===== config.mk =====
export PLATFORM = asap7
export DESIGN_NAME = zed_button_conditioner
export DESIGN_NICKNAME = d
export VERILOG_FILES = /design/src/rtl/zed_btn_pkg.sv /design/src/rtl/zed_btn_channel.sv /design/src/rtl/zed_button_conditioner.sv
export SDC_FILE = /design/constraint.sdc
export NUM_CORES = 1
export LEC_CHECK = 0
export BUFFER_PORTS_ARGS = -buffer_cell BUFx2_ASAP7_75t_R
export CORE_MARGIN = 1.5
export CORE_UTILIZATION = 45
export CORNER = TC
export DETAILED_ROUTE_END_ITERATION = 10
export PLACE_DENSITY = 0.64
export SYNTH_ARGS = -nofsm -noshare
export SYNTH_HDL_FRONTEND = slang
export SYNTH_SLANG_ARGS = --single-unit

===== constraint.sdc =====
# times in ps, capacitances in fF
create_clock -name GCLK -period 791 [get_ports GCLK]
set_input_delay 79.1 -clock GCLK [delete_from_list [all_inputs] [get_ports GCLK]]
set_output_delay 79.1 -clock GCLK [all_outputs]
set_load 2 [all_outputs]

===== src/rtl/zed_btn_pkg.sv =====
// Shared types, default timing constants and sizing helper for the ZedBoard button conditioner.
// Long-press support is selected in the channel by the ZED_BTN_LONG_PRESS_EN macro.
package zed_btn_pkg;

    typedef enum logic [1:0] {
        IDLE         = 2'd0,
        PRESS_WAIT   = 2'd1,
        PRESSED      = 2'd2,
        RELEASE_WAIT = 2'd3
    } btn_state_t;

    localparam int BTN_DEBOUNCE_DEFAULT = 1_000_000;
    localparam int BTN_LONG_DEFAULT     = 50_000_000;

    function automatic int cnt_width(input int max);
        return $clog2(max + 1);
    endfunction

endpackage


===== src/rtl/zed_btn_channel.sv =====
// One button channel: 2-flop synchronizer, debounce FSM and registered pulse outputs.
// Optional long-press counter is built only when ZED_BTN_LONG_PRESS_EN is defined.
module zed_btn_channel
    import zed_btn_pkg::*;
#(
    parameter int DEBOUNCE_CYCLES   = BTN_DEBOUNCE_DEFAULT,
    parameter int LONG_PRESS_CYCLES = BTN_LONG_DEFAULT
) (
    input  logic clk,
    input  logic rst_n,
    input  logic raw,
    output logic level,
    output logic press,
    output logic release_pulse,
    output logic long_pulse
);

    localparam int            CW        = cnt_width(LONG_PRESS_CYCLES);
    localparam logic [CW-1:0] DEB_LIMIT = CW'(DEBOUNCE_CYCLES);
    localparam logic [CW-1:0] CNT_ONE   = CW'(1);

    logic [1:0]    sync_q;
    logic          sync;
    btn_state_t    state, state_n;
    logic [CW-1:0] cnt, cnt_n;
    logic          level_n, press_n, release_n;

    assign sync = sync_q[1];

    always_ff @(posedge clk or negedge rst_n) begin
        if (!rst_n) begin
            sync_q <= 2'b00;
        end else begin
            sync_q <= {sync_q[0], raw};
        end
    end

    always_ff @(posedge clk or negedge rst_n) begin
        if (!rst_n) begin
            state         <= IDLE;
            cnt           <= '0;
            level         <= 1'b0;
            press         <= 1'b0;
            release_pulse <= 1'b0;
        end else begin
            state         <= state_n;
            cnt           <= cnt_n;
            level         <= level_n;
            press         <= press_n;
            release_pulse <= release_n;
        end
    end

    // Any reversal of sync while waiting aborts the wait silently.
    always_comb begin
        state_n   = state;
        cnt_n     = cnt;
        level_n   = level;
        press_n   = 1'b0;
        release_n = 1'b0;
        case (state)
            IDLE: begin
                if (sync) begin
                    state_n = PRESS_WAIT;
                    cnt_n   = CNT_ONE;
                end
            end
            PRESS_WAIT: begin
                if (!sync) begin
                    state_n = IDLE;
                    cnt_n   = '0;
                end else if (cnt == DEB_LIMIT) begin
                    state_n = PRESSED;
                    cnt_n   = '0;
                    level_n = 1'b1;
                    press_n = 1'b1;
                end else begin
                    cnt_n = cnt + CNT_ONE;
                end
            end
            PRESSED: begin
                if (!sync) begin
                    state_n = RELEASE_WAIT;
                    cnt_n   = CNT_ONE;
                end
            end
            RELEASE_WAIT: begin
                if (sync) begin
                    state_n = PRESSED;
                    cnt_n   = '0;
                end else if (cnt == DEB_LIMIT) begin
                    state_n   = IDLE;
                    cnt_n     = '0;
                    level_n   = 1'b0;
                    release_n = 1'b1;
                end else begin
                    cnt_n = cnt + CNT_ONE;
                end
            end
            default: begin
                state_n = IDLE;
                cnt_n   = '0;
            end
        endcase
    end

`ifdef ZED_BTN_LONG_PRESS_EN
    localparam logic [CW-1:0] LONG_LIMIT = CW'(LONG_PRESS_CYCLES);
    localparam logic [CW-1:0] LONG_LAST  = CW'(LONG_PRESS_CYCLES - 1);

    logic [CW-1:0] lcnt, lcnt_n;
    logic          long_n;

    // Counts only while steadily pressed; leaving PRESSED for any reason clears it.
    always_comb begin
        lcnt_n = '0;
        long_n = 1'b0;
        if (state == PRESSED && sync) begin
            lcnt_n = (lcnt == LONG_LIMIT) ? lcnt : lcnt + CNT_ONE;
            long_n = (lcnt == LONG_LAST);
        end
    end

    always_ff @(posedge clk or negedge rst_n) begin
        if (!rst_n) begin
            lcnt       <= '0;
            long_pulse <= 1'b0;
        end else begin
            lcnt       <= lcnt_n;
            long_pulse <= long_n;
        end
    end
`else
    assign long_pulse = 1'b0;
`endif

endmodule


===== src/rtl/zed_button_conditioner.sv =====
// Debounces NUM_BTN raw push-buttons into clean levels and press/release/long strobes on GCLK.
// Long-press strobes exist only when ZED_BTN_LONG_PRESS_EN is defined; otherwise btn_long is 0.
module zed_button_conditioner
    import zed_btn_pkg::*;
#(
    parameter int NUM_BTN           = 4,
    parameter int DEBOUNCE_CYCLES   = BTN_DEBOUNCE_DEFAULT,
    parameter int LONG_PRESS_CYCLES = BTN_LONG_DEFAULT
) (
    input  logic               GCLK,
    input  logic               RST_N,
    input  logic [NUM_BTN-1:0] btn_raw,
    output logic [NUM_BTN-1:0] btn_level,
    output logic [NUM_BTN-1:0] btn_press,
    output logic [NUM_BTN-1:0] btn_release,
    output logic [NUM_BTN-1:0] btn_long
);

    if (DEBOUNCE_CYCLES < 1) begin : g_bad_debounce
        $error("DEBOUNCE_CYCLES must be >= 1");
    end
    if (LONG_PRESS_CYCLES <= DEBOUNCE_CYCLES) begin : g_bad_long
        $error("LONG_PRESS_CYCLES must exceed DEBOUNCE_CYCLES");
    end

    for (genvar i = 0; i < NUM_BTN; i++) begin : g_chan
        zed_btn_channel #(
            .DEBOUNCE_CYCLES   (DEBOUNCE_CYCLES),
            .LONG_PRESS_CYCLES (LONG_PRESS_CYCLES)
        ) u_chan (
            .clk           (GCLK),
            .rst_n         (RST_N),
            .raw           (btn_raw[i]),
            .level         (btn_level[i]),
            .press         (btn_press[i]),
            .release_pulse (btn_release[i]),
            .long_pulse    (btn_long[i])
        );
    end

endmodule


==> results.txt, run 1 <==
----------------------------------------------------
[Final layout]
  Final non-filler cell total ... 931
  # diodes ... 0
  Commonest cells after routing, fill and taps aside ... DFFASRHQNx1_ASAP7_75t_R (132), TIEHIx1_ASAP7_75t_R (132), INVx1_ASAP7_75t_R (62)
  Layout-stage area growth over the synthesis result ... 13.11%
  Final net count ... 816
  Ratio of cells with drive above 1 in the final layout ... 0.1944

[Floorplan]
  Number of cell rows ... 54
  Total Die Area ... 322.6 um^2
  IO Pins ... 22
  Die span in x ... 17.96 um
  Core footprint ... 217.3 um^2
  Die Height ... 17.96 um
  Effective utilization at floorplan ... 0.4635

[Drt]
  Drt drc ... 0
  Detailed-route vias per instance ... 7.081
  Average routed wire per standard cell ... 1.773 um
  Total vias in the final route ... 6592
  Final wirelength ... 1651 um
  Final ANT Viol Nets ... 0
  Initial DRC count ... 116
  Number of iterations in the first detailed-routing pass ... 3

[Yosys]
  Instance count of the mapped netlist ... 676
  Cells taking the most area after synthesis ... DFFASRHQNx1_ASAP7_75t_R (50%), OAI21x1_ASAP7_75t_R (5.1%), AND3x1_ASAP7_75t_R (4.5%), NAND2x1_ASAP7_75t_R (4.5%), OR3x1_ASAP7_75t_R (3.4%)
  Synth area leader ... DFFASRHQNx1_ASAP7_75t_R
  Cell area after technology mapping ... 100.7 um^2
  Sequential-to-total area share from yosys stat ... 0.4968
  Flops & latches, synth ... 132
  Warnings, synthesis ... 1
  Post-synthesis area per instance ... 0.1490 um^2
  Yosys cell types ... 29
  Share of the synthesized area in the top cell type ... 0.4968

[Worst setup path]
  Category of the most critical setup path ... flip-flop to flip-flop
  Required time at the endpoint of the critical path ... 869 ps
  Arrival time worst endpoint ... 476 ps
  Kind of launch point of the worst setup path ... flip-flop
  CP endpoint kind ... flip-flop
  Maximum fanout count along the critical path ... 25

[Clocking]
  Worst skew pair latency ... 84 ps
  Number of post-CTS setup repair buffers ... 0
  Number of clock sinks ... 132
  Master cell of the clock root buffer ... BUFx4_ASAP7_75t_R
  Worst-path clk slew ... 16 ps
  Clock tree from TritonCTS ... built
  Post_cts resized ... 0
  H-tree depth ... 4
  Number of buffers created by CTS ... 17
  Buffer depth of the longest clock path ... 2

[Timing]
  Final period demand of the worst path ... 397.7 ps
  Share of the clock period used by the worst path ... 0.5027
  Clock Skew ... 5.988 ps
  Final Hold Violating Endpoints ... 0
  Setup tns final ... 0 ps
  Worst Tran Pin Value ... 234.7 ps
  Total setup violations reported at the end of the flow ... 0
  Unrepaired setup endpoints after global routing ... false
  Final-report max-slew violation count ... 0
  Slew margin rel. ... 0.2666
  Timing-limited maximum frequency ... 2515 MHz

[Global route]
  Number of global-route vias before repair ... 6159
  Pin count of the biggest net entering global routing ... 70
  Congestion Overflow GR ... 0
  Global router's overall resource usage ... 0.06347
  Wire length of the first global-routing pass ... 2806 um

[Pwr]
  PD cells ... 3239 nW/um^2
  Max IR drop VDD ... 1.433 mV
  Leakage power figure ... 0.07771 uW

[Place]
  Cell count after placement ... 895
  RePlAce Congestion ... 0.5563
  I/O Buffers ... 17
  Detailed-placement wirelength estimate ... 1125 um

[Status]
  Run status ... complete, no violations

[Flow run]
  Max-cap viol count ... 0

[Min path]
  Class of the tightest hold or removal check ... input port to flip-flop

----------------------------------------------------
synthesized netlist by cell type (all sizes together):
library cell,instances
AND2,24
AND3,52
AND4,20
AND5,10
AO21,26
AO211,2
AO22,2
AO32,2
AOI21,14
BUF,41
DFFASRHQN,132
INV,62
NAND2,52
NOR2,17
NOR3,2
OA21,25
OA211,6
OAI21,44
OAI22,5
OR2,25
OR3,39
OR4,32
OR5,16
TIEHI,1
TIELO,1
XNOR2,10
XOR2,14
worst paths after layout:
kind / slack, ps / end / from / cells after the start
worst min-delay path: 13 / g_chan[3].u_chan.sync_q[0] / btn_raw[3] / 2
min in group asynchronous: 18 / g_chan[2].u_chan.sync_q[1] / RST_N / 1
max in group asynchronous: 594 / g_chan[3].u_chan.cnt[0] / RST_N / 2
worst max register to register: 393 / g_chan[0].u_chan.cnt[18] / g_chan[0].u_chan.cnt[16] / 5
worst min register to register: 45 / g_chan[1].u_chan.sync_q[1] / g_chan[1].u_chan.sync_q[0] / 1
worst max-delay path: 393 / g_chan[0].u_chan.cnt[18] / g_chan[0].u_chan.cnt[16] / 5
state kept, by name (all words and copies together), names as in the netlist:
name / cells
g_chan.u_chan.state: 8
g_chan.u_chan.release_pulse: 4
g_chan.u_chan.level: 4
g_chan.u_chan.sync_q: 8
g_chan.u_chan.cnt: 104
g_chan.u_chan.press: 4
logic make-up (layout without fill, tap and decap cells):
logic type      count (synthesis)  in the layout  share of synthesized area
flops                         132            132                     0.4968
buf+inv                       103            116                    0.05776
simple gates                  289            289                     0.2675
compound gates                126            126                     0.1388
xor+xnor                       24             24                    0.03822
other cells                     2            136                  0.0008686
routing by layer:
metal,track usage,wire (um),vias to the layer above
M3,0.1307,847,256
M4,0.01584,93,30
M5,0.01433,23,0
M6,0,0,0
M7,0,0,-
M2,0.1484,686,3820
M1,-,-,2486
layout make-up:
type	instances	area, um^2
fill	1127	103.4
sequential	132	50.04
multi-input combinational	439	44.78
tie	136	5.949
clock buffer	21	4.184
tap	108	3.149
inverter	62	2.712
timing repair buffer	22	1.648
clock inverter	11	1.473
critical path: stages (launching register included):
cell and delay [ps]:
DFFASRHQNx1_ASAP7_75t_R 75, OR4x1_ASAP7_75t_R 48, OR5x1_ASAP7_75t_R 48, OR4x1_ASAP7_75t_R 45
AO21x1_ASAP7_75t_R 89, OA211x2_ASAP7_75t_R 83
power by group:
part	total (uW)	internal, uW	leakage [uW]	switching [uW]
combinational	33.7	12.4	0.0509	21.3
clock	205	117	0.00754	88.4
sequential	130	121	0.0192	8.74
stage by stage:
step | worst slack (ps) | power [uW] | hold slack (ps) | cell area, um^2 | utilization
after CTS | 398.5 | 371.9 | 10.15 | 113.9 | 0.5243
after global routing | 384.9 | 381.3 | 7.382 | 113.9 | 0.5243
after floorplan | 446.3 | 160.8 | 46.63 | 106.6 | -
after global placement | 410.0 | 165.3 | 47.03 | 108.0 | 0.4969
final | 393.3 | 369.0 | 12.87 | 113.9 | 0.5243
after detailed placement | 401.2 | 165.8 | 46.91 | 108.0 | 0.4969
timing repair:
action,CTS,global route
hold buffers,4,0
setup endpoints to repair,0,0
endpoints found under the hold margin,4,0
No activity file was read; power rests on OpenSTA's default activity.
==> run 2: changes to the inputs <==
==> constraint.sdc (replaced) <==
# times in ps, capacitances in fF
create_clock -name GCLK -period 410 [get_ports GCLK]
set_input_delay 41 -clock GCLK [delete_from_list [all_inputs] [get_ports GCLK]]
set_output_delay 41 -clock GCLK [all_outputs]
set_load 2 [all_outputs]
==> results.txt, run 2 (synthesis gave the netlist of run 1 again) <==
----------------------------------------------------
[Floorplan]
  Number of cell rows ... 54 (unchanged)
  Die span in x ... 17.96 um (unchanged)
  IO Pins ... 22 (unchanged)
  Die Height ... 17.96 um (unchanged)
  Effective utilization at floorplan ... 0.4635 (unchanged)
  Core footprint ... 217.3 um^2 (unchanged)
  Total Die Area ... 322.6 um^2 (unchanged)

[Timing]
  Share of the clock period used by the worst path ... 0.9120 (was 0.5027)
  Clock Skew ... 5.967 ps (was 5.988 ps)
  Unrepaired setup endpoints after global routing ... false (unchanged)
  Worst Tran Pin Value ... 155.2 ps (was 234.7 ps)
  Worst Setup Slack, final ... 36.07 ps (was 393.3 ps)
  Total setup violations reported at the end of the flow ... 0 (unchanged)
  Slew margin rel. ... 0.5151 (was 0.2666)
  Final Hold Violating Endpoints ... 0 (unchanged)
  Timing-limited maximum frequency ... 2674 MHz (was 2515 MHz)
  Setup tns final ... 0 ps (unchanged)
  Final period demand of the worst path ... 373.9 ps (was 397.7 ps)
  Final-report max-slew violation count ... 0 (unchanged)

[Drt]
  Drt drc ... 0 (unchanged)
  Final ANT Viol Nets ... 0 (unchanged)
  Topmost layer with routed signal wires ... M5 (unchanged)
  M4 wire length ... 96 um (was 93 um)
  Length of routed M3 wiring ... 876 um (was 847 um)
  M2 wire length ... 657 um (was 686 um)
  Average routed wire per standard cell ... 1.732 um (was 1.773 um)
  Final wirelength ... 1656 um (was 1651 um)
  Initial DRC count ... 143 (was 116)
  Number of iterations in the first detailed-routing pass ... 4 (was 3)
  Total vias in the final route ... 6649 (was 6592)
  Detailed-route vias per instance ... 6.955 (was 7.081)

[Pwr]
  Max IR drop VDD ... 2.427 mV (was 1.433 mV)
  Gate power share ... 0.113 (was 0.091)
  Switching power ... 218.9 uW (was 118.5 uW)
  Switching Share ... 0.3085 (was 0.3211)
  Cell Int Power ... 490.5 uW (was 250.4 uW)
  Leakage power figure ... 0.08033 uW (was 0.07771 uW)
  Clock power frac ... 0.542 (was 0.556)
  Sequential power share ... 0.345 (was 0.352)
  PD cells ... 6142 nW/um^2 (was 3239 nW/um^2)

[Clocking]
  Hold-fix buffer count after cts ... 13 (was 4)
  H-tree depth ... 4 (unchanged)
  Worst skew pair latency ... 84 ps (about the same)
  Clock tree from TritonCTS ... built (unchanged)
  Number of buffers created by CTS ... 17 (unchanged)
  Post_cts resized ... 0 (unchanged)
  Master cell of the clock root buffer ... BUFx4_ASAP7_75t_R (unchanged)
  Number of clock sinks ... 132 (unchanged)
  Buffer depth of the longest clock path ... 2 (unchanged)
  Worst-path clk slew ... 16 ps (about the same)
  Number of post-CTS setup repair buffers ... 0 (unchanged)

[Flow run]
  Max-cap viol count ... 0 (unchanged)

[Worst setup path]
  Capture point of the worst reg-to-reg path ... g_chan[3].u_chan.cnt[19] (was g_chan[0].u_chan.cnt[18])
  First element of the critical path ... g_chan[3].u_chan.cnt[0] (was g_chan[0].u_chan.cnt[16])
  Slowest stage delay, CP ... 87 ps (was 89 ps)
  CP endpoint kind ... flip-flop (unchanged)
  Category of the most critical setup path ... flip-flop to flip-flop (unchanged)
  Maximum fanout count along the critical path ... 8 (was 25)
  Kind of launch point of the worst setup path ... flip-flop (unchanged)
  Most used cell along the critical path ... OR4x1_ASAP7_75t_R (unchanged)
  Register-to-register path setup slack ... 36 ps (was 393 ps)
  Number of cells traversed by the worst register-to-register path ... 6 (was 5)
  Required time at the endpoint of the critical path ... 471 ps (was 869 ps)
  Origin of the critical flop-to-flop path ... g_chan[3].u_chan.cnt[0] (was g_chan[0].u_chan.cnt[16])
  Arrival time worst endpoint ... 435 ps (was 476 ps)
  Slowest cell on crit path ... DFFASRHQNx1_ASAP7_75t_R (was AO21x1_ASAP7_75t_R)
  Critical path, cell by cell ... OR5x1 > OR4x1 > OR4x1 > OR2x2 > OR4x1 > AOI21x1 (was OR4x1 > OR5x1 > OR4x1 > AO21x1 > OA211x2)

[Final layout]
  Register with the most flip-flops ... g_chan.u_chan.cnt (unchanged)
  Registers with the most flip-flops ... g_chan.u_chan.cnt: 104 flops, g_chan.u_chan.state: 8 flops, g_chan.u_chan.sync_q: 8 flops (unchanged)
  Layout-stage area growth over the synthesis result ... 14.69% (was 13.11%)
  Final net count ... 841 (was 816)
  Commonest cells after routing, fill and taps aside ... DFFASRHQNx1_ASAP7_75t_R (132), TIEHIx1_ASAP7_75t_R (132), INVx1_ASAP7_75t_R (62) (unchanged)
  Flip-flop count of the largest register after layout ... 104 (unchanged)
  Ratio of cells with drive above 1 in the final layout ... 0.2182 (was 0.1944)
  Filler cell count in the final layout ... 1128 (was 1127)
  # diodes ... 0 (unchanged)
  Final core occ ... 0.5316 (was 0.5243)

[Min path]
  Hold path startpoint ... btn_raw[0] (was btn_raw[3])
  Class of the tightest hold or removal check ... input port to flip-flop (unchanged)
  Worst hold path stage count ... 4 (was 2)
  Min-Delay Endpoint ... g_chan[0].u_chan.sync_q[0] (was g_chan[3].u_chan.sync_q[0])

[Place]
  Worst slack at placement ... 39.62 ps (was 401.2 ps)
  RePlAce Congestion ... 0.5418 (was 0.5563)
  I/O Buffers ... 17 (unchanged)
  Detailed-placement wirelength estimate ... 1174 um (was 1125 um)

[Global route]
  Congestion Overflow GR ... 0 (unchanged)
  Wire length of the first global-routing pass ... 2861 um (was 2806 um)
  Number of global-route vias before repair ... 6239 (was 6159)
  Pin count of the biggest net entering global routing ... 61 (was 70)
  Global router's overall resource usage ... 0.06479 (was 0.06347)

[Status]
  Run status ... complete, no violations (unchanged)

----------------------------------------------------
[run 2: cell types whose count changed in the layout (fill, tap and decap cells not counted), sizes merged]
cell,previous run,this run
CKINVDC,2,0
BUF,43,69
INV,71,72
[run 2: worst max path at each step]
stage | endpoint | cells past startpoint
2_1_floorplan | g_chan[3].u_chan.cnt[19] | 6
3_3_place_gp | g_chan[3].u_chan.cnt[19] | 6
3_5_place_dp | g_chan[3].u_chan.cnt[19] | 6
4_1_cts | g_chan[3].u_chan.cnt[19] | 6
5_1_grt | g_chan[3].u_chan.cnt[19] | 6
6_report | g_chan[3].u_chan.cnt[19] | 6
[run 2: metal layers]
layer	vias up	GRT usage
M1	2536	-
M2	3807	0.1470
M4	31	0.01681
M6	0	0
M5	0	0.01532
M7	-	0
M3	275	0.1361
[run 2: layout make-up]
cell class,instances,area (um^2),area share
Clock buffer,22,4.301,0.03723
Clock inverter,10,0.8456,0.007320
Inverter,62,2.712,0.02348
Multi-Input combinational cell,439,44.78,0.3876
Sequential cell,132,50.04,0.4332
Tap cell,108,3.149,0.02726
Tie cell,136,5.949,0.05150
Timing Repair Buffer,47,3.747,0.03244
[run 2: per-stage QoR]
stage	cell area, um^2	hold slack (ps)	total power [uW]	instances
6_report	115.5	8.860	709.5	956
5_1_grt	115.5	3.478	733.3	956
4_1_cts	115.4	0.3745	715.1	955
3_5_place_dp	109.4	46.67	327.4	910
3_3_place_gp	109.4	46.59	326.5	910
2_1_floorplan	106.6	19.84	310.1	810
[run 2: power groups by stage]
stage / registers, uW / clock network (uW) / logic [uW]
floorplan: 251 / 0 / 59.4
global placement: 250 / 0 / 76.7
detailed placement: 250 / 0 / 77.6
CTS: 245 / 391 / 79.8
global route: 245 / 403 / 85.3
finish: 245 / 384 / 80.5
[run 2: critical path, delay by kind of cell (launching register included)]
family / cells / cell delay (ps)
flip-flops: 1 / 87
AO/OA/AOI/OAI: 1 / 13
AND/OR/NAND/NOR: 5 / 249
==> run 3: changes to the inputs <==
--- a/config.mk
+++ b/config.mk
@@ -6,11 +6,13 @@
 export NUM_CORES = 1
 export LEC_CHECK = 0
 export BUFFER_PORTS_ARGS = -buffer_cell BUFx2_ASAP7_75t_R
-export CORE_MARGIN = 1.5
+export CORE_MARGIN = 1.2
 export CORE_UTILIZATION = 45
 export CORNER = TC
 export DETAILED_ROUTE_END_ITERATION = 10
+export HOLD_SLACK_MARGIN = 10.0
 export PLACE_DENSITY = 0.64
+export RECOVER_POWER = 100
 export SYNTH_ARGS = -nofsm -noshare
 export SYNTH_HDL_FRONTEND = slang
 export SYNTH_SLANG_ARGS = --single-unit
==> results.txt, run 3 (synthesis gave the netlist of run 1 again) <==
----------------------------------------------------
[Final layout]
  Flip-flop count of the largest register after layout ... 104 (unchanged)
  # diodes ... 0 (unchanged)
  Ratio of cells with drive above 1 in the final layout ... 0.2246 (was 0.2182)
  Register with the most flip-flops ... g_chan.u_chan.cnt (unchanged)
  Registers with the most flip-flops ... g_chan.u_chan.cnt: 104 flops, g_chan.u_chan.state: 8 flops, g_chan.u_chan.sync_q: 8 flops (unchanged)
  Filler cell count in the final layout ... 1114 (was 1128)
  Final net count ... 848 (was 841)
  Commonest cells after routing, fill and taps aside ... DFFASRHQNx1_ASAP7_75t_R (132), TIEHIx1_ASAP7_75t_R (132), INVx1_ASAP7_75t_R (62) (unchanged)
  Layout-stage area growth over the synthesis result ... 14.92% (was 14.69%)

[Worst setup path]
  Maximum fanout count along the critical path ... 11 (was 8)
  Arrival time worst endpoint ... 440 ps (was 435 ps)
  CP Buf/Inv Count ... 0 (unchanged)
  Kind of launch point of the worst setup path ... flip-flop (unchanged)
  Category of the most critical setup path ... flip-flop to flip-flop (unchanged)
  Cell type group with the largest total delay on the critical path ... simple AND/OR/NAND/NOR gates (unchanged)
  CP endpoint kind ... flip-flop (unchanged)
  Critical path, cell by cell ... XNOR2x2 > AO21x1 > OR3x1 > OR4x1 > XOR2x2 > AND2x2 (was OR5x1 > OR4x1 > OR4x1 > OR2x2 > OR4x1 > AOI21x1)
  Slowest stage delay, CP ... 73 ps (was 87 ps)
  Slowest cell on crit path ... DFFASRHQNx1_ASAP7_75t_R (unchanged)
  Required time at the endpoint of the critical path ... 474 ps (was 471 ps)

[Timing]
  Timing-limited maximum frequency ... 2657 MHz (was 2674 MHz)
  Setup tns final ... 0 ps (unchanged)
  Worst Tran Pin Value ... 234.1 ps (was 155.2 ps)
  Slew margin rel. ... 0.2684 (was 0.5151)
  Final period demand of the worst path ... 376.4 ps (was 373.9 ps)
  Clock Skew ... 7.387 ps (was 5.967 ps)
  Share of the clock period used by the worst path ... 0.9181 (was 0.9120)
  Total setup violations reported at the end of the flow ... 0 (unchanged)
  Final Hold Violating Endpoints ... 0 (unchanged)
  Worst Setup Slack, final ... 33.58 ps (was 36.07 ps)
  Hold slack final ... 24.58 ps (was 8.860 ps)
  Unrepaired setup endpoints after global routing ... false (unchanged)
  Final-report max-slew violation count ... 0 (unchanged)

[Clocking]
  Number of buffers created by CTS ... 17 (unchanged)
  H-tree depth ... 4 (unchanged)
  Worst-path clk slew ... 15 ps (was 16 ps)
  Clock tree from TritonCTS ... built (unchanged)
  Master cell of the clock root buffer ... BUFx4_ASAP7_75t_R (unchanged)
  Worst skew pair latency ... 86 ps (was 84 ps)
  Number of clock sinks ... 132 (unchanged)
  Buffer depth of the longest clock path ... 2 (unchanged)

[Flow run]
  Max-cap viol count ... 0 (unchanged)

[Pwr]
  PD cells ... 6125 nW/um^2 (was 6142 nW/um^2)
  Max IR drop VDD ... 2.550 mV (was 2.427 mV)
  Leakage power figure ... 0.08009 uW (was 0.08033 uW)

[Place]
  Worst slack at placement ... 41.40 ps (was 39.62 ps)
  Detailed-placement wirelength estimate ... 1131 um (was 1174 um)
  RePlAce Congestion ... 0.5531 (was 0.5418)
  I/O Buffers ... 17 (unchanged)

[Drt]
  M4 wire length ... 114 um (was 96 um)
  Detailed-route vias per instance ... 6.927 (was 6.955)
  Initial DRC count ... 135 (was 143)
  Drt drc ... 0 (unchanged)
  Average routed wire per standard cell ... 1.710 um (was 1.732 um)
  Final ANT Viol Nets ... 0 (unchanged)
  Number of iterations in the first detailed-routing pass ... 4 (unchanged)
  Final wirelength ... 1647 um (was 1656 um)
  M2 wire length ... 672 um (was 657 um)
  Topmost layer with routed signal wires ... M5 (unchanged)
  Length of routed M3 wiring ... 829 um (was 876 um)
  Total vias in the final route ... 6671 (was 6649)

[Floorplan]
  Number of cell rows ... 54 (unchanged)
  Die span in x ... 17.36 um (was 17.96 um)
  Core footprint ... 217.3 um^2 (unchanged)
  Die Height ... 17.36 um (was 17.96 um)
  Total Die Area ... 301.4 um^2 (was 322.6 um^2)
  IO Pins ... 22 (unchanged)
  Effective utilization at floorplan ... 0.4635 (unchanged)

[Min path]
  Class of the tightest hold or removal check ... input port to flip-flop (unchanged)

[Global route]
  Pin count of the biggest net entering global routing ... 46 (was 61)
  Congestion Overflow GR ... 0 (unchanged)
  Wire length of the first global-routing pass ... 2810 um (was 2861 um)
  Global router's overall resource usage ... 0.06873 (was 0.06479)
  Number of global-route vias before repair ... 6233 (was 6239)

[Status]
  Run status ... complete, no violations (unchanged)

----------------------------------------------------
[run 3: cell types whose count changed in the layout (fill, tap and decap cells not counted), sizes merged]
cell	previous run	this run
BUF	69	76
[run 3: worst paths after layout]
| path | cells past startpoint | slack, ps | from | end |
|---|---|---|---|---|
| setup / recovery | 6 | 34 | g_chan[0].u_chan.state[1] | g_chan[0].u_chan.cnt[14] |
| hold / removal | 5 | 25 | btn_raw[3] | g_chan[3].u_chan.sync_q[0] |
| setup reg to reg | 6 | 34 | g_chan[0].u_chan.state[1] | g_chan[0].u_chan.cnt[14] |
| hold reg to reg | 1 | 42 | g_chan[1].u_chan.sync_q[0] | g_chan[1].u_chan.sync_q[1] |
| max in group asynchronous | 5 | 176 | RST_N | g_chan[1].u_chan.cnt[25] |
| min in group asynchronous | 4 | 39 | RST_N | g_chan[2].u_chan.cnt[11] |
[run 3: repair_timing]
| action | CTS | global route |
|---|---|---|
| hold buffers | 20 | 0 |
| setup buffers | 0 | 0 |
| resized for setup | 0 | 0 |
| endpoints found under the hold margin | 71 | 0 |
[run 3: stage by stage]
step           instance area (um^2)  power [uW]    util  std cells
2_1_floorplan                 106.6       310.1       -        810
3_3_place_gp                  109.4       327.8  0.5036        911
3_5_place_dp                  109.4       328.6  0.5036        911
4_1_cts                       116.0       713.8  0.5337        963
5_1_grt                       115.8       731.6  0.5327        963
6_report                      115.8       709.0  0.5327        963
[run 3: cell type report]
type                            count  area, um^2  share of cell area
Clock inverter                     10      0.8456            0.007306
Multi-Input combinational cell    439       44.78              0.3868
Tie cell                          136       5.949             0.05139
Sequential cell                   132       50.04              0.4323
Timing Repair Buffer               54       4.053             0.03502
Inverter                           62       2.712             0.02343
Tap cell                          108       3.149             0.02721
Clock buffer                       22       4.228             0.03653
[run 3: tightest hold or removal path, stage by stage]
cell and delay [ps]:
BUFx2_ASAP7_75t_R 15, BUFx2_ASAP7_75t_R 17, BUFx2_ASAP7_75t_R 17, BUFx2_ASAP7_75t_R 17, BUFx2_ASAP7_75t_R 17
[run 3: metal layers]
layer,vias to the layer above,global-route usage
M4,28,0.01823
M2,3808,0.1638
M5,0,0.01875
M6,0,0
M3,285,0.1366
M1,2550,-
M7,-,0
[run 3: power breakdown]
group	leakage (uW)	internal [uW]	total (uW)	switching (uW)
Sequential	0.0192	234	244	9.78
Combinational	0.0536	31.7	82.2	50.5
Clock	0.00723	222	383	161
